**config.mk**
```make
export PLATFORM = ihp-sg13g2
export DESIGN_NAME = dmem_arbiter_flat
export DESIGN_NICKNAME = d
export VERILOG_FILES = /design/src/rtl/dmem_map_pkg.sv /design/src/rtl/dmem_arbiter_if.sv /design/src/rtl/dmem_arbiter_addr_decode.sv /design/src/rtl/dmem_arbiter.sv /design/src/flat_wrapper.sv
export SDC_FILE = /design/constraint.sdc
export NUM_CORES = 1
export LEC_CHECK = 0
export BUFFER_PORTS_ARGS = -buffer_cell sg13g2_buf_2
export CORE_MARGIN = 22
export CORE_UTILIZATION = 35
export DETAILED_ROUTE_END_ITERATION = 12
export PLACE_DENSITY = 0.8
export RECOVER_POWER = 100
export SETUP_SLACK_MARGIN = 0.02
export SYNTH_ARGS = -nofsm -noshare
export SYNTH_HDL_FRONTEND = slang
export SYNTH_SLANG_ARGS = --single-unit
```
**constraint.sdc**
```tcl
create_clock -name clk -period 1.46 [get_ports clk]
set_input_delay 0.219 -clock clk [delete_from_list [all_inputs] [get_ports clk]]
set_output_delay 0.219 -clock clk [all_outputs]
set_load 0.02 [all_outputs]
```
**src/rtl/dmem_map_pkg.sv**
```systemverilog
// Shared data-memory map: window constants, decode regions and arbiter FSM states.
// Used by the arbiter, data memory, GPIO block and program loader.
package dmem_map_pkg;

  localparam logic [31:0] DMEM_START = 32'h0200_0000;
  localparam logic [31:0] GPIO_START = 32'h0200_0800;
  localparam logic [31:0] GPIO_END   = 32'h0200_081C;

  typedef enum logic [1:0] {
    DEC_DMEM,
    DEC_GPIO,
    DEC_ERR
  } dec_region_t;

  typedef enum logic {
    ST_IDLE,
    ST_LOCKED
  } arb_state_t;

endpackage

```
**src/rtl/dmem_arbiter_if.sv**
```systemverilog
// One requester port of the data-memory arbiter: request/grant plus a one-cycle response.
interface dmem_arbiter_if #(
  parameter int ADDR_WIDTH = 32,
  parameter int DATA_WIDTH = 32
);

  logic                  req;
  logic                  we;
  logic [ADDR_WIDTH-1:0] addr;
  logic [DATA_WIDTH-1:0] wdata;
  logic                  gnt;
  logic                  rvalid;
  logic [DATA_WIDTH-1:0] rdata;
  logic                  err;

  modport master (
    output req, we, addr, wdata,
    input  gnt, rvalid, rdata, err
  );

  modport slave (
    input  req, we, addr, wdata,
    output gnt, rvalid, rdata, err
  );

endinterface

```
**src/rtl/dmem_arbiter_addr_decode.sv**
```systemverilog
// Combinational byte-address decode into DMEM word index, GPIO register index or error.
module addr_decode
  import dmem_map_pkg::*;
#(
  parameter int ADDR_WIDTH = 32,
  parameter int MEM_SIZE   = 512
) (
  input  logic [ADDR_WIDTH-1:0]       addr,
  output dec_region_t                 region,
  output logic [$clog2(MEM_SIZE)-1:0] mem_idx,
  output logic [2:0]                  gpio_sel,
  output logic                        err
);

  localparam int IDX_W = $clog2(MEM_SIZE);
  localparam logic [ADDR_WIDTH-1:0] DMEM_LO = ADDR_WIDTH'(DMEM_START);
  localparam logic [ADDR_WIDTH-1:0] DMEM_HI = ADDR_WIDTH'(DMEM_START + 32'(MEM_SIZE * 4));
  localparam logic [ADDR_WIDTH-1:0] GPIO_LO = ADDR_WIDTH'(GPIO_START);
  localparam logic [ADDR_WIDTH-1:0] GPIO_HI = ADDR_WIDTH'(GPIO_END);

  logic in_dmem;
  logic in_gpio;
  logic aligned;

  assign in_dmem = (addr >= DMEM_LO) && (addr < DMEM_HI);
  assign in_gpio = (addr >= GPIO_LO) && (addr <= GPIO_HI);
  assign aligned = (addr[1:0] == 2'b00);

  // GPIO is checked first so it wins should the windows ever overlap.
  always_comb begin
    region = DEC_ERR;
    if (aligned) begin
      if (in_gpio) begin
        region = DEC_GPIO;
      end else if (in_dmem) begin
        region = DEC_DMEM;
      end
    end
  end

  assign mem_idx  = addr[IDX_W+1:2];
  assign gpio_sel = addr[4:2];
  assign err      = (region == DEC_ERR);

endmodule

```
**src/rtl/dmem_arbiter.sv**
```systemverilog
// Round-robin arbiter sharing the DMEM port and GPIO window between the CPU (port 0)
// and the loader/debug path (port 1), with a bounded bus lock for loader bursts.
module dmem_arbiter
  import dmem_map_pkg::*;
#(
  parameter int ADDR_WIDTH = 32,
  parameter int DATA_WIDTH = 32,
  parameter int MEM_SIZE   = 512,
  parameter int LOCK_MAX   = 64
) (
  input  logic                        clk,
  input  logic                        rst,
  dmem_arbiter_if.slave               m0,
  dmem_arbiter_if.slave               m1,
  input  logic                        m1_lock,
  output logic                        mem_en,
  output logic                        mem_we,
  output logic [$clog2(MEM_SIZE)-1:0] mem_addr,
  output logic [DATA_WIDTH-1:0]       mem_wdata,
  input  logic [DATA_WIDTH-1:0]       mem_rdata,
  output logic                        gpio_en,
  output logic                        gpio_we,
  output logic [2:0]                  gpio_sel,
  output logic [DATA_WIDTH-1:0]       gpio_wdata,
  input  logic [DATA_WIDTH-1:0]       gpio_rdata,
  output logic                        lock_timeout
);

  localparam int IDX_W = $clog2(MEM_SIZE);
  localparam int CNT_W = $clog2(LOCK_MAX + 1);

  arb_state_t       state;
  logic [CNT_W-1:0] lock_cnt;
  logic             last_gnt;
  logic             timeout_q;

  logic                  gnt0;
  logic                  gnt1;
  logic                  any_gnt;
  logic [ADDR_WIDTH-1:0] sel_addr;
  logic                  sel_we;
  logic [DATA_WIDTH-1:0] sel_wdata;

  dec_region_t      region;
  logic [IDX_W-1:0] dec_idx;
  logic [2:0]       dec_sel;
  logic             dec_err;

  logic                  rsp_valid;
  logic                  rsp_port;
  logic                  rsp_we;
  logic                  rsp_err;
  logic                  rsp_gpio;
  logic                  rsp_live;
  logic [DATA_WIDTH-1:0] rsp_data;

  // Port 0 wins a tie when port 1 was granted last or right after a forced lock release.
  assign gnt0    = !rst && m0.req && (state == ST_IDLE) && (!m1.req || timeout_q || last_gnt);
  assign gnt1    = !rst && m1.req && !gnt0;
  assign any_gnt = gnt0 || gnt1;

  assign sel_addr  = gnt1 ? m1.addr  : m0.addr;
  assign sel_we    = gnt1 ? m1.we    : m0.we;
  assign sel_wdata = gnt1 ? m1.wdata : m0.wdata;

  addr_decode #(
    .ADDR_WIDTH (ADDR_WIDTH),
    .MEM_SIZE   (MEM_SIZE)
  ) u_decode (
    .addr     (sel_addr),
    .region   (region),
    .mem_idx  (dec_idx),
    .gpio_sel (dec_sel),
    .err      (dec_err)
  );

  assign mem_en     = any_gnt && (region == DEC_DMEM);
  assign mem_we     = mem_en && sel_we;
  assign mem_addr   = mem_en ? dec_idx : '0;
  assign mem_wdata  = mem_we ? sel_wdata : '0;
  assign gpio_en    = any_gnt && (region == DEC_GPIO);
  assign gpio_we    = gpio_en && sel_we;
  assign gpio_sel   = gpio_en ? dec_sel : '0;
  assign gpio_wdata = gpio_we ? sel_wdata : '0;

  // A voluntary release takes precedence over the timeout so lock_timeout only flags forced releases.
  always_ff @(posedge clk) begin
    if (rst) begin
      state     <= ST_IDLE;
      lock_cnt  <= '0;
      last_gnt  <= 1'b1;
      timeout_q <= 1'b0;
    end else begin
      timeout_q <= 1'b0;
      if (any_gnt) begin
        last_gnt <= gnt1;
      end
      case (state)
        ST_IDLE: begin
          if (gnt1 && m1_lock) begin
            state    <= ST_LOCKED;
            lock_cnt <= '0;
          end
        end
        ST_LOCKED: begin
          lock_cnt <= lock_cnt + 1'b1;
          if (!m1_lock && (gnt1 || !m1.req)) begin
            state <= ST_IDLE;
          end else if (lock_cnt == CNT_W'(LOCK_MAX - 1)) begin
            state     <= ST_IDLE;
            timeout_q <= 1'b1;
          end
        end
        default: state <= ST_IDLE;
      endcase
    end
  end

  always_ff @(posedge clk) begin
    if (rst) begin
      rsp_valid <= 1'b0;
      rsp_port  <= 1'b0;
      rsp_we    <= 1'b0;
      rsp_err   <= 1'b0;
      rsp_gpio  <= 1'b0;
    end else begin
      rsp_valid <= any_gnt;
      rsp_port  <= gnt1;
      rsp_we    <= sel_we;
      rsp_err   <= dec_err;
      rsp_gpio  <= (region == DEC_GPIO);
    end
  end

  // Read data arrives from the memory/GPIO the cycle after the strobe, steered by the registered decode.
  assign rsp_live = rsp_valid && !rst;
  assign rsp_data = (rsp_live && !rsp_we && !rsp_err) ? (rsp_gpio ? gpio_rdata : mem_rdata) : '0;

  assign m0.gnt    = gnt0;
  assign m0.rvalid = rsp_live && !rsp_port;
  assign m0.err    = rsp_live && !rsp_port && rsp_err;
  assign m0.rdata  = !rsp_port ? rsp_data : '0;

  assign m1.gnt    = gnt1;
  assign m1.rvalid = rsp_live && rsp_port;
  assign m1.err    = rsp_live && rsp_port && rsp_err;
  assign m1.rdata  = rsp_port ? rsp_data : '0;

  assign lock_timeout = timeout_q && !rst;

endmodule

```
**src/flat_wrapper.sv**
```systemverilog
// flat-port wrapper written by rule: the top's interface ports become plain ports
module dmem_arbiter_flat import dmem_map_pkg::*;
#(
  parameter int ADDR_WIDTH = 32,
  parameter int DATA_WIDTH = 32,
  parameter int MEM_SIZE   = 512,
  parameter int LOCK_MAX   = 64
)
  (clk, rst, m1_lock, mem_en, mem_we, mem_addr, mem_wdata, mem_rdata, gpio_en, gpio_we, gpio_sel, gpio_wdata, gpio_rdata, lock_timeout, m0_req, m0_we, m0_addr, m0_wdata, m0_gnt, m0_rvalid, m0_rdata, m0_err, m1_req, m1_we, m1_addr, m1_wdata, m1_gnt, m1_rvalid, m1_rdata, m1_err);
  dmem_arbiter_if #(.ADDR_WIDTH(ADDR_WIDTH), .DATA_WIDTH(DATA_WIDTH)) m0_i ();
  dmem_arbiter_if #(.ADDR_WIDTH(ADDR_WIDTH), .DATA_WIDTH(DATA_WIDTH)) m1_i ();
  input  logic clk;
  input  logic rst;
  input  logic m1_lock;
  output logic mem_en;
  output logic mem_we;
  output logic [$clog2(MEM_SIZE)-1:0] mem_addr;
  output logic [DATA_WIDTH-1:0] mem_wdata;
  input  logic [DATA_WIDTH-1:0] mem_rdata;
  output logic gpio_en;
  output logic gpio_we;
  output logic [2:0] gpio_sel;
  output logic [DATA_WIDTH-1:0] gpio_wdata;
  input  logic [DATA_WIDTH-1:0] gpio_rdata;
  output logic lock_timeout;
  input wire logic [$bits(m0_i.req)-1:0] m0_req;
  input wire logic [$bits(m0_i.we)-1:0] m0_we;
  input wire logic [$bits(m0_i.addr)-1:0] m0_addr;
  input wire logic [$bits(m0_i.wdata)-1:0] m0_wdata;
  output wire logic [$bits(m0_i.gnt)-1:0] m0_gnt;
  output wire logic [$bits(m0_i.rvalid)-1:0] m0_rvalid;
  output wire logic [$bits(m0_i.rdata)-1:0] m0_rdata;
  output wire logic [$bits(m0_i.err)-1:0] m0_err;
  input wire logic [$bits(m1_i.req)-1:0] m1_req;
  input wire logic [$bits(m1_i.we)-1:0] m1_we;
  input wire logic [$bits(m1_i.addr)-1:0] m1_addr;
  input wire logic [$bits(m1_i.wdata)-1:0] m1_wdata;
  output wire logic [$bits(m1_i.gnt)-1:0] m1_gnt;
  output wire logic [$bits(m1_i.rvalid)-1:0] m1_rvalid;
  output wire logic [$bits(m1_i.rdata)-1:0] m1_rdata;
  output wire logic [$bits(m1_i.err)-1:0] m1_err;
  assign m0_i.req = m0_req;
  assign m0_i.we = m0_we;
  assign m0_i.addr = m0_addr;
  assign m0_i.wdata = m0_wdata;
  assign m0_gnt = m0_i.gnt;
  assign m0_rvalid = m0_i.rvalid;
  assign m0_rdata = m0_i.rdata;
  assign m0_err = m0_i.err;
  assign m1_i.req = m1_req;
  assign m1_i.we = m1_we;
  assign m1_i.addr = m1_addr;
  assign m1_i.wdata = m1_wdata;
  assign m1_gnt = m1_i.gnt;
  assign m1_rvalid = m1_i.rvalid;
  assign m1_rdata = m1_i.rdata;
  assign m1_err = m1_i.err;
  dmem_arbiter #(.ADDR_WIDTH(ADDR_WIDTH), .DATA_WIDTH(DATA_WIDTH), .MEM_SIZE(MEM_SIZE), .LOCK_MAX(LOCK_MAX)) u_core (.clk(clk), .rst(rst), .m0(m0_i), .m1(m1_i), .m1_lock(m1_lock), .mem_en(mem_en), .mem_we(mem_we), .mem_addr(mem_addr), .mem_wdata(mem_wdata), .mem_rdata(mem_rdata), .gpio_en(gpio_en), .gpio_we(gpio_we), .gpio_sel(gpio_sel), .gpio_wdata(gpio_wdata), .gpio_rdata(gpio_rdata), .lock_timeout(lock_timeout));
endmodule
```
**ihp-sg13g2_excerpts/config.mk**
```make
# Excerpt of ihp-sg13g2/config.mk
# The design's config.mk overrides what is set with ?=.
export DONT_USE_CELLS += \
sg13g2_lgcp_1 \
sg13g2_sighold \
sg13g2_slgcp_1 \
sg13g2_dfrbp_2
export MIN_ROUTING_LAYER    ?= Metal2
export MAX_ROUTING_LAYER    ?= Metal5
```
**ihp-sg13g2_excerpts/tech.lef**
```lef
# Excerpt of ihp-sg13g2/lef/sg13g2_tech.lef
LAYER Metal2
  TYPE ROUTING ;
  DIRECTION VERTICAL ;
  PITCH 0.48 ;
  WIDTH 0.20 ;
END Metal2
LAYER Metal3
  TYPE ROUTING ;
  DIRECTION HORIZONTAL ;
  PITCH 0.42 ;
  WIDTH 0.20 ;
END Metal3
LAYER Metal4
  TYPE ROUTING ;
  DIRECTION VERTICAL ;
  PITCH 0.48 ;
  WIDTH 0.20 ;
END Metal4
LAYER Metal5
  TYPE ROUTING ;
  DIRECTION HORIZONTAL ;
  PITCH 0.42 ;
  WIDTH 0.20 ;
END Metal5
# Excerpt of ihp-sg13g2/lef/sg13g2_stdcell.lef
SITE CoreSite
  CLASS CORE ;
  SIZE 0.48 BY 3.78 ;
END CoreSite
```
**ihp-sg13g2_excerpts/setRC.tcl**
```tcl
# Excerpt of ihp-sg13g2/setRC.tcl
# kohm/um and pF/um, for estimates until the routed wires are extracted.
set_layer_rc -layer Metal2 -resistance 2.53519E-03 -capacitance 1.69121E-04
set_layer_rc -layer Metal3 -resistance 1.54329E-03 -capacitance 1.82832E-04
set_layer_rc -layer Metal4 -resistance 6.31424E-04 -capacitance 1.66454E-04
set_layer_rc -layer Metal5 -resistance 6.84051E-04 -capacitance 8.57431E-05
set_wire_rc -signal -resistance 2.07259E-03 -capacitance 1.73072E-04
set_wire_rc -clock -resistance 2.48603E-03 -capacitance 1.44812E-04
```
**ihp-sg13g2_excerpts/cells.lib**
```liberty
/* Excerpt of the cell library that the flow read, with its values unchanged. Cells: for some kinds
   of gate, the type with the most instances after synthesis of run 1. Some cells of the worst setup
   path after synthesis of run 1 are included. Some of that path's arcs have their delay table, in
   full. Everything else is left out. */
/* ihp-sg13g2/lib/sg13g2_stdcell_typ_1p20V_25C.lib */
library (sg13g2_stdcell_typ_1p20V_25C) {
  delay_model : table_lookup;
  capacitive_load_unit (1,pf);
  leakage_power_unit : "1pW";
  time_unit : "1ns";
  voltage_unit : "1V";
  nom_temperature : 25;
  nom_voltage : 1.2;
  operating_conditions (sg13g2_stdcell_typ_1p20V_25C) {
    process : 1;
    temperature : 25;
    voltage : 1.2;
  }
  lu_table_template (TIMING_DELAY_7x7ds1) {
    variable_1 : input_net_transition;
    variable_2 : total_output_net_capacitance;
  }
  cell (sg13g2_a21oi_1) {
    area : 9.072;
    cell_leakage_power : 114.477;
    pin (Y) {
      direction : "output";
      function : "!((A1*A2)+B1)";
    }
    pin (A1) {
      direction : "input";
      capacitance : 0.00301392;
      rise_capacitance : 0.00298592;
      fall_capacitance : 0.00304192;
    }
    pin (A2) {
      direction : "input";
      capacitance : 0.00304949;
      rise_capacitance : 0.00309582;
      fall_capacitance : 0.00300316;
    }
    pin (B1) {
      direction : "input";
      capacitance : 0.00287829;
      rise_capacitance : 0.0029488;
      fall_capacitance : 0.00280779;
    }
  }
  cell (sg13g2_and2_1) {
    area : 9.072;
    cell_leakage_power : 137.61;
    pin (X) {
      direction : "output";
      function : "(A*B)";
      timing () {
        related_pin : "B";
        timing_sense : positive_unate;
        timing_type : combinational;
        cell_rise (TIMING_DELAY_7x7ds1) {
          index_1 ("0.0186, 0.0966, 0.174, 0.3294, 0.6408, 1.263, 2.5074");
          index_2 ("0.001, 0.0234, 0.039, 0.0648, 0.108, 0.18, 0.3");
          values ( \
            "0.0708644, 0.139707, 0.183297, 0.254913, 0.374553, 0.573992, 0.906072", \
            "0.101782, 0.171414, 0.21506, 0.286705, 0.406499, 0.60576, 0.938076", \
            "0.12286, 0.19369, 0.237393, 0.309169, 0.428788, 0.628273, 0.960245", \
            "0.153264, 0.226618, 0.270243, 0.341977, 0.461873, 0.661303, 0.993491", \
            "0.194895, 0.275986, 0.319144, 0.390797, 0.510158, 0.709518, 1.04161", \
            "0.249501, 0.343695, 0.388548, 0.460117, 0.57928, 0.778562, 1.11102", \
            "0.321032, 0.436225, 0.485923, 0.559083, 0.679413, 0.879465, 1.2122" \
          );
        }
      }
    }
    pin (A) {
      direction : "input";
      capacitance : 0.00254256;
      rise_capacitance : 0.00254437;
      fall_capacitance : 0.00254074;
    }
    pin (B) {
      direction : "input";
      capacitance : 0.00253612;
      rise_capacitance : 0.0025895;
      fall_capacitance : 0.00248274;
    }
  }
  cell (sg13g2_buf_1) {
    area : 7.2576;
    cell_leakage_power : 110.317;
    pin (X) {
      direction : "output";
      function : "A";
    }
    pin (A) {
      direction : "input";
      capacitance : 0.00226339;
      rise_capacitance : 0.00229273;
      fall_capacitance : 0.00223405;
    }
  }
  cell (sg13g2_mux2_1) {
    area : 18.144;
    cell_leakage_power : 246.339;
    pin (X) {
      direction : "output";
      function : "(!S*A0)+(S*A1)";
    }
    pin (A0) {
      direction : "input";
      capacitance : 0.00278055;
      rise_capacitance : 0.00282301;
      fall_capacitance : 0.00273808;
    }
    pin (A1) {
      direction : "input";
      capacitance : 0.00288461;
      rise_capacitance : 0.0029269;
      fall_capacitance : 0.00284232;
    }
    pin (S) {
      direction : "input";
      capacitance : 0.00505031;
      rise_capacitance : 0.00509659;
      fall_capacitance : 0.00500403;
    }
  }
  cell (sg13g2_nand2_1) {
    area : 7.2576;
    cell_leakage_power : 81.2456;
    pin (Y) {
      direction : "output";
      function : "!(A*B)";
    }
    pin (A) {
      direction : "input";
      capacitance : 0.00288593;
      rise_capacitance : 0.00292764;
      fall_capacitance : 0.00284422;
    }
    pin (B) {
      direction : "input";
      capacitance : 0.00297812;
      rise_capacitance : 0.00309603;
      fall_capacitance : 0.0028602;
    }
  }
  cell (sg13g2_or4_1) {
    area : 14.5152;
    pin (X) {
      direction : "output";
      function : "(A+B+C+D)";
      timing () {
        related_pin : "A";
        timing_sense : positive_unate;
        timing_type : combinational;
        cell_fall (TIMING_DELAY_7x7ds1) {
          index_1 ("0.0186, 0.0966, 0.174, 0.3294, 0.6408, 1.263, 2.5074");
          index_2 ("0.001, 0.0234, 0.039, 0.0648, 0.108, 0.18, 0.3");
          values ( \
            "0.186325, 0.273292, 0.314355, 0.376627, 0.47518, 0.635858, 0.90263", \
            "0.21251, 0.299456, 0.341238, 0.403, 0.501472, 0.662333, 0.928837", \
            "0.231399, 0.318971, 0.360401, 0.422785, 0.520952, 0.681753, 0.948369", \
            "0.259576, 0.349301, 0.391453, 0.454151, 0.552887, 0.713769, 0.980452", \
            "0.297874, 0.392412, 0.436033, 0.500334, 0.599201, 0.760749, 1.0277", \
            "0.342544, 0.448359, 0.494647, 0.560988, 0.661532, 0.823234, 1.09098", \
            "0.390952, 0.517973, 0.570618, 0.642783, 0.748923, 0.912335, 1.18113" \
          );
        }
      }
    }
    pin (A) {
      direction : "input";
      capacitance : 0.00258785;
      rise_capacitance : 0.00260102;
      fall_capacitance : 0.00257468;
    }
    pin (B) {
      direction : "input";
      capacitance : 0.00249715;
      rise_capacitance : 0.00253225;
      fall_capacitance : 0.00246206;
    }
    pin (C) {
      direction : "input";
      capacitance : 0.00246439;
      rise_capacitance : 0.00251537;
      fall_capacitance : 0.00241342;
    }
    pin (D) {
      direction : "input";
      capacitance : 0.00238229;
      rise_capacitance : 0.00248657;
      fall_capacitance : 0.00227801;
    }
  }
}
```
# [Word-level counts from Yosys, hierarchy flattened]
# Index checks and enable logic that the tools add are counted.
[op_classes] eq_ne=4 addsub=1 n_bitwise=1 reduce_logical=35 n_mux=21 magnitude_cmp=4
[ops] op="32-bit two-way mux" n=8
[ops] op="32-bit by 26-bit greater-or-equal comparator with 1-bit output (second input constant)" n=2
[ops] op="32-bit by 26-bit less-or-equal comparator with 1-bit output (second input constant)" n=1
[ops] op="32-bit by 26-bit < comparator with 1-bit output (second input constant)" n=1
[ops] op="1-bit logical AND" n=21
[ops] op="7-bit one-hot mux with 2 select lines" n=1
[ops] op="9-bit two-way mux" n=1
[ops] op="7-bit by 1-bit adder with 7-bit output (second input constant)" n=1
[ops] op="7-bit by 6-bit == test with 1-bit output (second input constant)" n=1
[ops] op="1-bit zero test" n=7
[ops] op="7-bit two-way mux" n=1
[ops] op="2-bit two-way mux" n=3
[ops] op="1-bit two-way mux" n=5
[ops] op="2-bit zero test" n=2
[ops] op="1-bit logical OR" n=4
[ops] op="3-bit two-way mux" n=1
[ops] op="3-bit OR reduction" n=1
[ops] op="2-bit by 1-bit == test with 1-bit output (second input constant)" n=1
[ops] op="2-bit == test (second input constant)" n=1
[ops] op="2-bit != test (second input constant)" n=1
[ops] op="1-bit one-hot mux with 2 select lines" n=1
[ops] op="1-bit inverter" n=1
[totals] output_inout_bits=151 reg_bits=15 word_cells=75 inputBits=199

# [Logic depth before layout (Yosys ltp)]
# Gate-level depths: netlist of run 1.
[depth] depth_word=16 depth_mapped=11 mapped_depth_nobuf=6

# [By module]
# Synthesis of run 1 repeated with hierarchy kept, for this count alone.
[hier_totals] cells_unflattened=465 area_unflattened_um2=5963.9
[by_module_without_submodules] mod="dmem_arbiter" seq_area_each_um2=734.8 cells_per_inst=438 instances=1 area_each_um2=5697.1
[by_module_without_submodules] mod="addr_decode" seq_area_each_um2=0.0 cells_per_inst=27 instances=1 area_each_um2=266.7

# [Worst setup path after synthesis of run 1]
# Ideal clock, no wire load.
[synth_timing] path_kind="input to output" startpoint="in m0_addr[16]" endpoint="out gpio_sel[0]" cell_stages=5 path_buffers=0 t_required_ns=1.241 setup_slack_ns=-0.143 arrival_ns=1.384 cell_sequence="or4_1 > nor4_2 > nand4_1 > a221oi_1 > and2_1"
[synth_via] elab_chain_cells=9 word_cells_on_any_way=13 classes_between="order compare (4); eq/ne (1); mux (5); reduce/logical (3)"
[synth_rtl] element="from (decl)" line="flat_wrapper.sv:28" rtl="input wire logic [$bits(m0_i.addr)-1:0] m0_addr;"
[synth_rtl] element="32-bit two-way mux (*)" line="dmem_arbiter.sv:62" rtl="assign sel_addr = gnt1 ? m1.addr : m0.addr;"
[synth_rtl] element="32-bit by 26-bit greater-or-equal comparator with 1-bit output / 32-bit by 26-bit < comparator with 1-bit output (equally long branches)" line="dmem_arbiter_addr_decode.sv:25" rtl="assign in_dmem = (addr >= DMEM_LO) && (addr < DMEM_HI);"
[synth_rtl] element="1-bit logical AND" line="dmem_arbiter_addr_decode.sv:25"
[synth_rtl] element="2-bit two-way mux" line="dmem_arbiter_addr_decode.sv:35" rtl="end else if (in_dmem) begin"
[synth_rtl] element="2-bit two-way mux (*)" line="dmem_arbiter_addr_decode.sv:33" rtl="if (in_gpio) begin"
[synth_rtl] element="2-bit two-way mux (*)" line="dmem_arbiter_addr_decode.sv:32" rtl="if (aligned) begin"
[synth_rtl] element="2-bit by 1-bit == test with 1-bit output (*)" line="dmem_arbiter.sv:81" rtl="assign gpio_en = any_gnt && (region == DEC_GPIO);"
[synth_rtl] element="1-bit logical AND (*)" line="dmem_arbiter.sv:81"
[synth_rtl] element="via gpio_en" line="flat_wrapper.sv:20" rtl="output logic gpio_en;"
[synth_rtl] element="3-bit two-way mux (*)" line="dmem_arbiter.sv:83" rtl="assign gpio_sel = gpio_en ? dec_sel : '0;"
[synth_rtl] element="to (decl)" line="flat_wrapper.sv:22" rtl="output logic [2:0] gpio_sel;"
# The timed path passes the listed nets; every way through them passes the cells marked *.

# [Final worst setup path of run 1]
[layout_timing] startpoint="in m1_addr[19]" endpoint="out mem_wdata[22]"
[layout_via] elab_chain_cells=10 word_cells_on_any_way=14 classes_between="order compare (4); mux (5); reduce/logical (5)"
[layout_rtl] element="from (decl)" line="flat_wrapper.sv:36" rtl="input wire logic [$bits(m1_i.addr)-1:0] m1_addr;"
[layout_rtl] element="32-bit two-way mux (*)" line="dmem_arbiter.sv:62"
[layout_rtl] element="32-bit by 26-bit greater-or-equal comparator with 1-bit output / 32-bit by 26-bit < comparator with 1-bit output (equally long branches)" line="dmem_arbiter_addr_decode.sv:25"
[layout_rtl] element="1-bit logical AND" line="dmem_arbiter_addr_decode.sv:25"
[layout_rtl] element="2-bit two-way mux" line="dmem_arbiter_addr_decode.sv:35"
[layout_rtl] element="2-bit two-way mux (*)" line="dmem_arbiter_addr_decode.sv:33"
[layout_rtl] element="2-bit two-way mux (*)" line="dmem_arbiter_addr_decode.sv:32"
[layout_rtl] element="2-bit zero test (*)" line="dmem_arbiter.sv:77" rtl="assign mem_en = any_gnt && (region == DEC_DMEM);"
[layout_rtl] element="1-bit logical AND (*)" line="dmem_arbiter.sv:77"
[layout_rtl] element="1-bit logical AND (*)" line="dmem_arbiter.sv:78" rtl="assign mem_we = mem_en && sel_we;"
[layout_rtl] element="32-bit two-way mux (*)" line="dmem_arbiter.sv:80" rtl="assign mem_wdata = mem_we ? sel_wdata : '0;"
[layout_rtl] element="to (decl)" line="flat_wrapper.sv:18" rtl="output logic [DATA_WIDTH-1:0] mem_wdata;"
# Mark *: on every way between the ends. The rest lies on a longest branch, timed or not.

# [Use of the excerpt's cells after synthesis of run 1]
[synth_cell_usage] lib_cell="and2_1" n=108 total_area_um2=979.8
[synth_cell_usage] lib_cell="mux2_1" n=69 total_area_um2=1251.9
[synth_cell_usage] lib_cell="buf_1" n=23 total_area_um2=166.9
[synth_cell_usage] lib_cell="nand2_1" n=19 total_area_um2=137.9
[synth_cell_usage] lib_cell="a21oi_1" n=16 total_area_um2=145.2
[synth_cell_usage] lib_cell="or4_1" n=4 total_area_um2=58.1
[synth_cell_usage] lib_cell="other types (27)" n=141 total_area_um2=2275.1
[synth_cell_usage] lib_cell="total" n=380 total_area_um2=5014.9

# [Slew, load and delay along the worst setup path after synthesis of run 1]
# Ideal clock, no wire load.
[synth_launch] path_kind="input to output" port_arrival_ns=0.2190
[synth_arcs] lib_cell="or4_1" pins="A to X" edges="fall to fall" input_slew_ns=0.0000 load_pF=0.0056 cell_delay_ns=0.1981
[synth_arcs] lib_cell="nor4_2" pins="C to Y" edges="fall to rise" input_slew_ns=0.0505 load_pF=0.0057 cell_delay_ns=0.1293
[synth_arcs] lib_cell="nand4_1" pins="C to Y" edges="rise to fall" input_slew_ns=0.1122 load_pF=0.0120 cell_delay_ns=0.1987
[synth_arcs] lib_cell="a221oi_1" pins="A2 to Y" edges="fall to rise" input_slew_ns=0.1694 load_pF=0.0278 cell_delay_ns=0.4104
[synth_arcs] lib_cell="and2_1" pins="B to X" edges="rise to rise" input_slew_ns=0.4100 load_pF=0.0200 cell_delay_ns=0.2280
[synth_capture] arrival_ns=1.3835 t_required_ns=1.2410 setup_slack_ns=-0.1425

==> metrics.yaml, run 1 <==
floorplan:
  die_h_microns: 164
  coreArea_sq_um: 14000
  dieArea_sq_um: 26800
  die-width_microns: 164
  rows: 31
  ioPinCount: 350
  taps: 0
  start_util_pct: 35.8
route:
  routed_via_density: 6.07
  ant_nets: 0
  drt-pass1-iter-count: 5
  routed_wl_mm: 32.2
  wire_per_inst_microns: 39.4
  drt_iter0_markers: 460
  drc: 0
  vias: 4957
pwr:
  combPwrFrac_pct: 40.0
  switchingPower_uw: 328
  p_seq_share_pct: 43.1
  clkPwrFrac_pct: 16.9
  finalPower_uw: 1320
  internal-power_uw: 986
  powerDensity_nw_per_um2: 125
  p_leak_uw: 0.378
  p_sw_share_pct: 25.0
  peakVddDrop_v: 0.00300
synth:
  synth.distinct_cells: 33
  yosysSeqAreaShare_pct: 14.7
  synthCells: 380
  avgSynthCellArea_sq_um: 13.2
  ys_seq_elements: 15
  yosys_warnings: 1
  synth_area_sq_um: 5020
sta:
  setup-tns-final_ns: -29.99
  max_slew_margin_pct: 88.8
  setup_slack_ns: -0.458
  hold_viol: 0
  post-route-min-period_ns: 1.92
  finalClockSkew_ns: 0.00425
  hold_ws_ns: 0.229
  slew_violations: 0
  rsz0062_at_grt: "yes"
  worst_pin_slew_ns: 0.280
  drv_fanout: 0
  setup_viol: 80
  finalCritPeriodShare_pct: 131
  fmax_mhz: 521
setup_path:
  worst-path-buf-inv: 5
  crit_slowest_cell: "nor3_1"
  cp_common_cell: "buf_2"
  path_cells: "buf_2 -> or4_1 -> nor3_1 -> nand4_1 -> buf_2 -> a221oi_1 -> buf_4 -> buf_2 -> and2_2 -> buf_8"
  arrival_ns: 1.70
  cp-end-kind: "output pin"
  crit_family: "simple AND/OR/NAND/NOR gates"
  path_class: "in -> out"
  startpoint_type: "input pin"
  worstPathRequired_ns: 1.24
  worst_path_largest_cell_delay_ns: 0.24
  crit_fanout: 7
final_layout:
  final_util_pct: 75.4
  layout-drive-gt1-share_pct: 60.4
  nets: 1016
  layout_common_cells: "buf_2 (288), buf_8 (102), and2_1 (71), mux2_1 (69), buf_1 (51)"
  syn_to_final_growth_pct: 111
  nFillCells: 538
  n_antenna_cell: 0
  layout_commonest_cell: "buf_2"
clocking:
  cts_tree: "done"
  cts.path.max_buffers: 2
  cts-buffers-inserted: 5
  htreeDepth: 2
  hold_buffers: 0
  cts.clk_slew.worst_paths_ns: 0.04
  cts_root_buffer: "buf_4"
  cts_sinks: 15
  clock_latency_ns: 0.18
grt:
  grt_overflow_total: 0
  grt_pass1_wl_mm: 41.1
  antenna_found_initial: 0
  track_usage_pct: 14.5
  grt_pass1_vias: 4845
  grt_max_degree: 9
flow_run:
  maxCapViolations: 0
place:
  numPortBuffers: 349
  hpwl_mm: 22.5
  gp_congestion: 0.692
hold_path:
  hold_class: "in -> reg"
status:
  outcome: "complete, but fails checks"
  violations: "negative setup slack"
## layer usage
| metal | vias to the layer above | wire length [microns] | global-route usage [%] |
|---|---|---|---|
| Metal5 | - | 131 | 0 |
| Metal3 | 416 | 15000 | 23.4 |
| Metal4 | 12 | 3440 | 2.50 |
| Metal1 | 2183 | - | - |
| Metal2 | 2346 | 13600 | 33.7 |
## worst paths after layout
kind	from	endpoint	slack, ns	depth (start not counted)
worst min register to register	u_core.lock_cnt[5]$_SDFFE_PP0P_	u_core.lock_cnt[5]$_SDFFE_PP0P_	0.31	2
worst max register to register	u_core.timeout_q$_SDFF_PP0_	u_core.rsp_err$_SDFF_PP0_	0.16	9
worst max-delay path	m1_addr[19]	mem_wdata[22]	-0.46	10
worst min-delay path	m0_we	u_core.rsp_we$_SDFF_PP0_	0.23	3
## layout make-up
type	count	area [sq um]	share of cell area [%]
Inverter	8	54.4	0.515
Clock inverter	1	5.44	0.0515
Multi-Input combinational cell	321	3870	36.6
Timing Repair Buffer	451	5720	54.1
Sequential cell	15	735	6.96
Tie cell	15	109	1.03
Clock buffer	5	72.6	0.687
## power by group through the flow
stage / Clock (uW) / Combinational [uW] / Sequential [uW]
global route: 242 / 553 / 566
CTS: 229 / 471 / 566
detailed placement: 0 / 458 / 572
finish: 223 / 526 / 566
global placement: 0 / 441 / 571
floorplan: 0 / 195 / 571
## timing repair
item	4_1_cts	5_1_grt
cloned	0	0
setup endpoints to repair	80	131
pin swaps	15	7
setup buffers	12	3
resized for setup	116	30
## synth_stat cells, drive strengths merged
| cell | number | area (sq um) |
|---|---|---|
| or4 | 4 | 58.1 |
| nand3 | 2 | 18.1 |
| nand4 | 5 | 54.4 |
| and2 | 108 | 980 |
| nor4 | 9 | 120 |
| a21o | 1 | 14.5 |
| a22oi | 3 | 32.5 |
| nand2 | 19 | 138 |
| nor2b | 7 | 67.1 |
| o21ai | 6 | 54.4 |
| a221oi | 4 | 58.1 |
| dfrbpq | 15 | 735 |
| inv | 8 | 49.0 |
| or2 | 2 | 18.1 |
| buf | 35 | 486 |
| a21oi | 17 | 160 |
| and3 | 35 | 445 |
| nand3b | 1 | 12.7 |
| nor2 | 13 | 94.3 |
| xnor2 | 1 | 14.5 |
| nand2b | 6 | 54.4 |
| nor3 | 7 | 63.5 |
| tiehi | 1 | 7.26 |
| mux2 | 69 | 1250 |
| and4 | 2 | 29.0 |
## cell families after synthesis
group | synth area share [%]
simple gates | 42.9
mux | 25.0
buf+inv | 10.7
compound gates | 6.37
flops | 14.7
xor+xnor | 0.289
other cells | 0.145
## state kept, by name (all words and copies together), names as in the netlist
signal	count
u_core.last_gnt	1
u_core.lock_cnt	7
u_core.rsp_err	1
u_core.rsp_gpio	1
u_core.rsp_port	1
u_core.rsp_valid	1
u_core.rsp_we	1
u_core.state	1
u_core.timeout_q	1
## stage by stage
stage	setup WS [ns]	std cells	cell area, sq um
3_5_place_dp	-0.315	796	8810
3_3_place_gp	-0.245	796	8810
6_report	-0.458	816	10600
5_1_grt	-0.487	816	10600
4_1_cts	-0.301	814	10300
2_1_floorplan	-0.135	394	5240
## tightest hold or removal path, stage by stage
cell,delay [ns]
buf_2,0.07
nand2_1,0.04
a21oi_1,0.05
Note: power is estimated with default switching activity, not from simulation.
==> inputs of run 2 (changes only) <==
ABC_CLOCK_PERIOD_IN_PS = 1460   (was unset)
CELL_PAD_IN_SITES_DETAIL_PLACEMENT = 0   (was unset)
CELL_PAD_IN_SITES_GLOBAL_PLACEMENT = 1   (was unset)
CORE_UTILIZATION = 23   (was 35)
PLACE_DENSITY = unset   (was 0.8)
PLACE_DENSITY_LB_ADDON = 0.1   (was unset)
==> metrics.yaml, run 2 (same netlist as run 1, synthesis figures left out) <==
setup_path:
  path_cells: "buf_8 -> or4_1 -> nor4_2 -> nand4_1 -> buf_4 -> a221oi_1 -> buf_4 -> buf_8 -> buf_16 -> and2_2 -> buf_8"  # was buf_2 -> or4_1 -> nor3_1 -> nand4_1 -> buf_2 -> a221oi_1 -> buf_4 -> buf_2 -> and2_2 -> buf_8
  cp-end-kind: "output pin"  # unchanged
  crit_fanout: 8  # was 7
  r2r_setup_slack_ns: 0.19  # was 0.16 ns
  worstPathRequired_ns: 1.24  # about the same
  r2r-start: "u_core.timeout_q$_SDFF_PP0_"  # unchanged
  path_class: "in -> out"  # unchanged
  crit_family: "simple AND/OR/NAND/NOR gates"  # unchanged
  startpoint_type: "input pin"  # unchanged
  arrival_ns: 1.55  # was 1.70 ns
  crit_slowest_cell: "or4_1"  # was nor3_1
  worst-path-buf-inv: 6  # was 5
  worst_r2r_endpoint: "u_core.rsp_gpio$_SDFF_PP0_"  # was u_core.rsp_err$_SDFF_PP0_
  rr_worst_depth: 10  # was 9
  cp_common_cell: "buf_8"  # was buf_2
  worst_path_largest_cell_delay_ns: 0.21  # was 0.24 ns
sta:
  setup-tns-final_ns: -20.33  # was -29.99 ns
  post-route-min-period_ns: 1.77  # was 1.92 ns
  setup_viol: 86  # was 80
  fmax_mhz: 565  # was 521 MHz
  hold_viol: 0  # unchanged
  finalClockSkew_ns: 0.00298  # was 0.00425 ns
  slew_violations: 0  # unchanged
  finalCritPeriodShare_pct: 121  # was 131%
  setup_slack_ns: -0.309  # was -0.458 ns
  rsz0062_at_grt: "yes"  # unchanged
  max_slew_margin_pct: 86.6  # was 88.8%
  drv_fanout: 0  # unchanged
  worst_pin_slew_ns: 0.336  # was 0.280 ns
hold_path:
  hold_class: "in -> reg"  # unchanged
  hold_path_end: "u_core.rsp_we$_SDFF_PP0_"  # unchanged
  whs_path_depth: 3  # unchanged
  min_from: "m0_we"  # unchanged
final_layout:
  layout_common_cells: "buf_2 (269), buf_8 (89), buf_1 (83), and2_1 (73), mux2_1 (69)"  # was buf_2 (288), buf_8 (102), and2_1 (71), mux2_1 (69), buf_1 (51)
  nets: 1017  # was 1016
  layout_commonest_cell: "buf_2"  # unchanged
  seq_area_sq_um: 735  # unchanged
  layout-drive-gt1-share_pct: 55.9  # was 60.4%
  top_register: "u_core.lock_cnt"  # unchanged
  nFillCells: 1323  # was 538
  final_util_pct: 48.1  # was 75.4%
  syn_to_final_growth_pct: 103  # was 111%
  largest_reg_flops: 7  # unchanged
  n_antenna_cell: 0  # unchanged
  multi_input_area_sq_um: 3850  # was 3870 sq um
place:
  numPortBuffers: 349  # unchanged
  dp_slack_ns: -0.475  # was -0.315 ns
  gp_congestion: 0.653  # was 0.692
  hpwl_mm: 22.5  # about the same
grt:
  antenna_found_initial: 0  # unchanged
  grt_max_degree: 9  # unchanged
  grt_overflow_total: 0  # unchanged
  track_usage_pct: 8.72  # was 14.5%
  grt_pass1_wl_mm: 35.0  # was 41.1 mm
  grt_pass1_vias: 4433  # was 4845
route:
  drc: 0  # unchanged
  drt_iter0_markers: 237  # was 460
  routed_wl_mm: 25.5  # was 32.2 mm
  routed_via_density: 4.94  # was 6.07
  vias: 4037  # was 4957
  drt-pass1-iter-count: 4  # was 5
  ant_nets: 0  # unchanged
  wire_per_inst_microns: 31.2  # was 39.4 microns
floorplan:
  coreArea_sq_um: 21200  # was 14000 sq um
  die-width_microns: 192  # was 164 microns
  die_h_microns: 192  # was 164 microns
  rows: 38  # was 31
  taps: 0  # unchanged
  ioPinCount: 350  # unchanged
  dieArea_sq_um: 36700  # was 26800 sq um
  start_util_pct: 23.7  # was 35.8%
status:
  violations: "negative setup slack"  # unchanged
  outcome: "complete, but fails checks"  # unchanged
clocking:
  htreeDepth: 2  # unchanged
  cts_tree: "done"  # unchanged
  cts_root_buffer: "buf_8"  # was buf_4
  cts.path.max_buffers: 2  # unchanged
  cts_sinks: 15  # unchanged
  cts-buffers-inserted: 5  # unchanged
  hold_buffers: 0  # unchanged
  clock_latency_ns: 0.14  # was 0.18 ns
  cts.clk_slew.worst_paths_ns: 0.02  # was 0.04 ns
pwr:
  peakVddDrop_v: 0.00536  # was 0.00300 V
  p_leak_uw: 0.794  # was 0.378 uW
  powerDensity_nw_per_um2: 138  # was 125 nW/um^2
flow_run:
  maxCapViolations: 0  # unchanged
[run 2: through the flow]
step	instances	area (sq um)	power (uW)	hold WS, ns
after floorplan	394	5240	766	0.276
after detailed placement	798	8710	1010	0.300
after global placement	797	8700	1010	0.294
after global routing	817	10200	1470	0.285
final	817	10200	1400	0.271
after CTS	815	10100	1410	0.272
[run 2: cell type report]
type | count | share of cell area [%]
clock buffers | 5 | 1.16
tie cells | 15 | 1.07
clock inverters | 1 | 0.0534
flip-flops and latches | 15 | 7.21
inverters | 8 | 0.534
multi-input cells | 321 | 37.8
repair buffers | 452 | 52.2
[run 2: how the worst max path moves through the flow]
stage	from	to	slack, ns	cells past startpoint
6_report	m1_addr[16]	mem_wdata[12]	-0.31	11
5_1_grt	m1_addr[16]	mem_wdata[4]	-0.45	11
4_1_cts	m1_addr[22]	mem_wdata[11]	-0.35	11
3_5_place_dp	m1_addr[16]	mem_wdata[13]	-0.47	11
3_3_place_gp	m1_addr[16]	mem_wdata[22]	-0.34	10
2_1_floorplan	m1_addr[16]	gpio_sel[1]	-0.14	5
[run 2: routing by layer]
| layer | vias up | GRT usage (%) | share of wire [%] | routed length, microns |
|---|---|---|---|---|
| Metal3 | 36 | 14.3 | 46 | 11700 |
| Metal2 | 1828 | 21.1 | 53 | 13500 |
| Metal5 | - | 0 | 0 | 0 |
| Metal1 | 2173 | - | - | - |
| Metal4 | 0 | 0.282 | 1.2 | 293 |
[run 2: where the power goes]
group	internal (uW)	switching, uW
logic	283	183
registers	565	2.72
clock network	253	115
total	1100	301
[run 2: repair_timing]
action	4_1_cts	5_1_grt
endpoints found under the setup margin	134	119
resized for setup	119	28
setup buffers	12	3
pin swaps	15	9
[run 2: worst reg2reg max path, delay by kind of cell (launching register included)]
family,cells,stage delay (ns)
buf+inv,5,0.40
flops,1,0.18
simple gates,4,0.38
compound gates,1,0.17
==> inputs of run 3 (changes only) <==
ABC_CLOCK_PERIOD_IN_PS = 1800   (was 1460)
CORE_UTILIZATION = 25   (was 23)
RECOVER_POWER = 50   (was 100)
clock period = 1.8 ns   (was 1.46 ns; I/O delays follow)
==> metrics.yaml, run 3 (same netlist as run 1, synthesis figures left out) <==
clocking:
  cts.clk_slew.worst_paths_ns: 0.02  # about the same
  htreeDepth: 2  # unchanged
  cts_root_buffer: "buf_8"  # unchanged
  cts.path.max_buffers: 2  # unchanged
  cts_sinks: 15  # unchanged
  hold_buffers: 0  # unchanged
  cts-buffers-inserted: 5  # unchanged
  clock_latency_ns: 0.14  # about the same
  cts_tree: "done"  # unchanged
setup_path:
  cp-end-kind: "output pin"  # unchanged
  arrival_ns: 1.57  # was 1.55 ns
  crit_fanout: 7  # was 8
  startpoint_type: "input pin"  # unchanged
  worstPathRequired_ns: 1.53  # was 1.24 ns
  path_class: "in -> out"  # unchanged
  rr_worst_depth: 6  # was 10
  r2r_setup_slack_ns: 0.66  # was 0.19 ns
grt:
  grt_pass1_vias: 4206  # was 4433
  grt_max_degree: 9  # unchanged
  grt_pass1_wl_mm: 32.8  # was 35.0 mm
  track_usage_pct: 8.74  # was 8.72%
  grt_overflow_total: 0  # unchanged
  antenna_found_initial: 0  # unchanged
final_layout:
  nFillCells: 1246  # was 1323
  top_register: "u_core.lock_cnt"  # unchanged
  layout_commonest_cell: "buf_2"  # unchanged
  seq_area_sq_um: 735  # unchanged
  n_antenna_cell: 0  # unchanged
  nets: 984  # was 1017
  syn_to_final_growth_pct: 88.5  # was 103%
  layout_common_cells: "buf_2 (279), and2_1 (108), buf_1 (72), mux2_1 (69), buf_8 (69)"  # was buf_2 (269), buf_8 (89), buf_1 (83), and2_1 (73), mux2_1 (69)
  layout-drive-gt1-share_pct: 46.0  # was 55.9%
  multi_input_area_sq_um: 3750  # was 3850 sq um
  largest_reg_flops: 7  # unchanged
floorplan:
  die-width_microns: 186  # was 192 microns
  rows: 37  # was 38
  ioPinCount: 350  # unchanged
  coreArea_sq_um: 19700  # was 21200 sq um
  die_h_microns: 186  # was 192 microns
  taps: 0  # unchanged
  start_util_pct: 25.4  # was 23.7%
  dieArea_sq_um: 34500  # was 36700 sq um
status:
  violations: "negative setup slack"  # unchanged
  outcome: "complete, but fails checks"  # unchanged
place:
  gp_congestion: 0.648  # was 0.653
  hpwl_mm: 21.7  # was 22.5 mm
  numPortBuffers: 349  # unchanged
  dp_slack_ns: -0.127  # was -0.475 ns
sta:
  rsz0062_at_grt: "yes"  # unchanged
  worst_pin_slew_ns: 0.377  # was 0.336 ns
  max_slew_margin_pct: 85.0  # was 86.6%
  slew_violations: 0  # unchanged
  setup_viol: 52  # was 86
  drv_fanout: 0  # unchanged
  post-route-min-period_ns: 1.84
  fmax_mhz: 542
  setup_slack_ns: -0.0446  # was -0.309 ns
  hold_ws_ns: 0.300  # was 0.271 ns
  finalClockSkew_ns: 0.00184  # was 0.00298 ns
  hold_viol: 0  # unchanged
  finalCritPeriodShare_pct: 102
route:
  vias: 3913  # was 4037
  wire_per_inst_microns: 31.0  # was 31.2 microns
  route.metal4.wl_microns: 193  # was 293 microns
  routed_wl_mm: 24.3  # was 25.5 mm
  wl_metal2_mm: 12.6  # was 13.5 mm
  top_layer: "Metal4"  # unchanged
  drt_iter0_markers: 149  # was 237
  ant_nets: 0  # unchanged
  routed_via_density: 4.99  # was 4.94
  drc: 0  # unchanged
  wl_metal3_mm: 11.5  # was 11.7 mm
  drt-pass1-iter-count: 4  # unchanged
flow_run:
  maxCapViolations: 0  # unchanged
hold_path:
  whs_path_depth: 2  # was 3
  hold_class: "reg -> reg"  # was in -> reg
pwr:
  powerDensity_nw_per_um2: 117  # was 138 nW/um^2
  peakVddDrop_v: 0.00220  # was 0.00536 V
  p_leak_uw: 0.730  # was 0.794 uW
run 3: cell types whose count changed in the layout (fill, tap and decap cells not counted), sizes merged:
| cell | previous run | this run |
|---|---|---|
| buf | 457 | 424 |
run 3: area by class of cell:
type / instances / share of cell area, %
repair buffers: 419 / 49.5
multi-input cells: 321 / 39.7
flip-flops and latches: 15 / 7.77
clock buffers: 5 / 1.25
tie cells: 15 / 1.15
inverters: 8 / 0.518
clock inverters: 1 / 0.0576
run 3: critical path, stage by stage:
cell	delay (ns)
buf_8	0.06
or4_1	0.21
nor4_2	0.14
nand4_1	0.12
buf_2	0.11
a221oi_1	0.18
buf_4	0.19
buf_1	0.09
and2_1	0.09
buf_2	0.11
run 3: repair_timing:
action                                  in CTS  in global routing
setup buffers                                8                  3
hold endpoints to repair                     0                  0
endpoints found under the setup margin      66                 80
pin swaps                                   23                 14
resized for setup                           47                 37
run 3: layer usage:
| layer | track usage, % | up-vias |
|---|---|---|
| Metal1 | - | 2104 |
| Metal2 | 21.3 | 1779 |
| Metal3 | 14.5 | 30 |
| Metal4 | 0 | 0 |
| Metal5 | 0 | - |
run 3: per-stage QoR:
| step | total power [uW] | TNS [ns] | instance area (sq um) | instances | util [%] |
|---|---|---|---|---|---|
| finish | 1110 | -1.25 | 9450 | 784 | 47.9 |
| global route | 1160 | -10.29 | 9450 | 784 | 47.9 |
| CTS | 1110 | -4.05 | 9140 | 784 | 46.3 |
| detailed placement | 806 | -4.76 | 8370 | 770 | 42.4 |
| global placement | 800 | -4.31 | 8370 | 770 | 42.4 |
| floorplan | 617 | 0 | 5120 | 394 | - |
run 3: power breakdown:
part / total (uW) / switching [uW] / internal (uW)
registers: 461 / 2.71 / 458
clock network: 300 / 94.4 / 205
logic: 345 / 139 / 206
run 3: path summary, 6_finish.rpt:
check	from	endpoint
worst min register to register	u_core.lock_cnt[5]$_SDFFE_PP0P_	u_core.lock_cnt[5]$_SDFFE_PP0P_
worst max-delay path	m1_addr[16]	mem_wdata[26]
worst min-delay path	u_core.lock_cnt[5]$_SDFFE_PP0P_	u_core.lock_cnt[5]$_SDFFE_PP0P_
worst max register to register	u_core.last_gnt$_SDFFE_PP1P_	u_core.lock_cnt[6]$_SDFFE_PP0P_
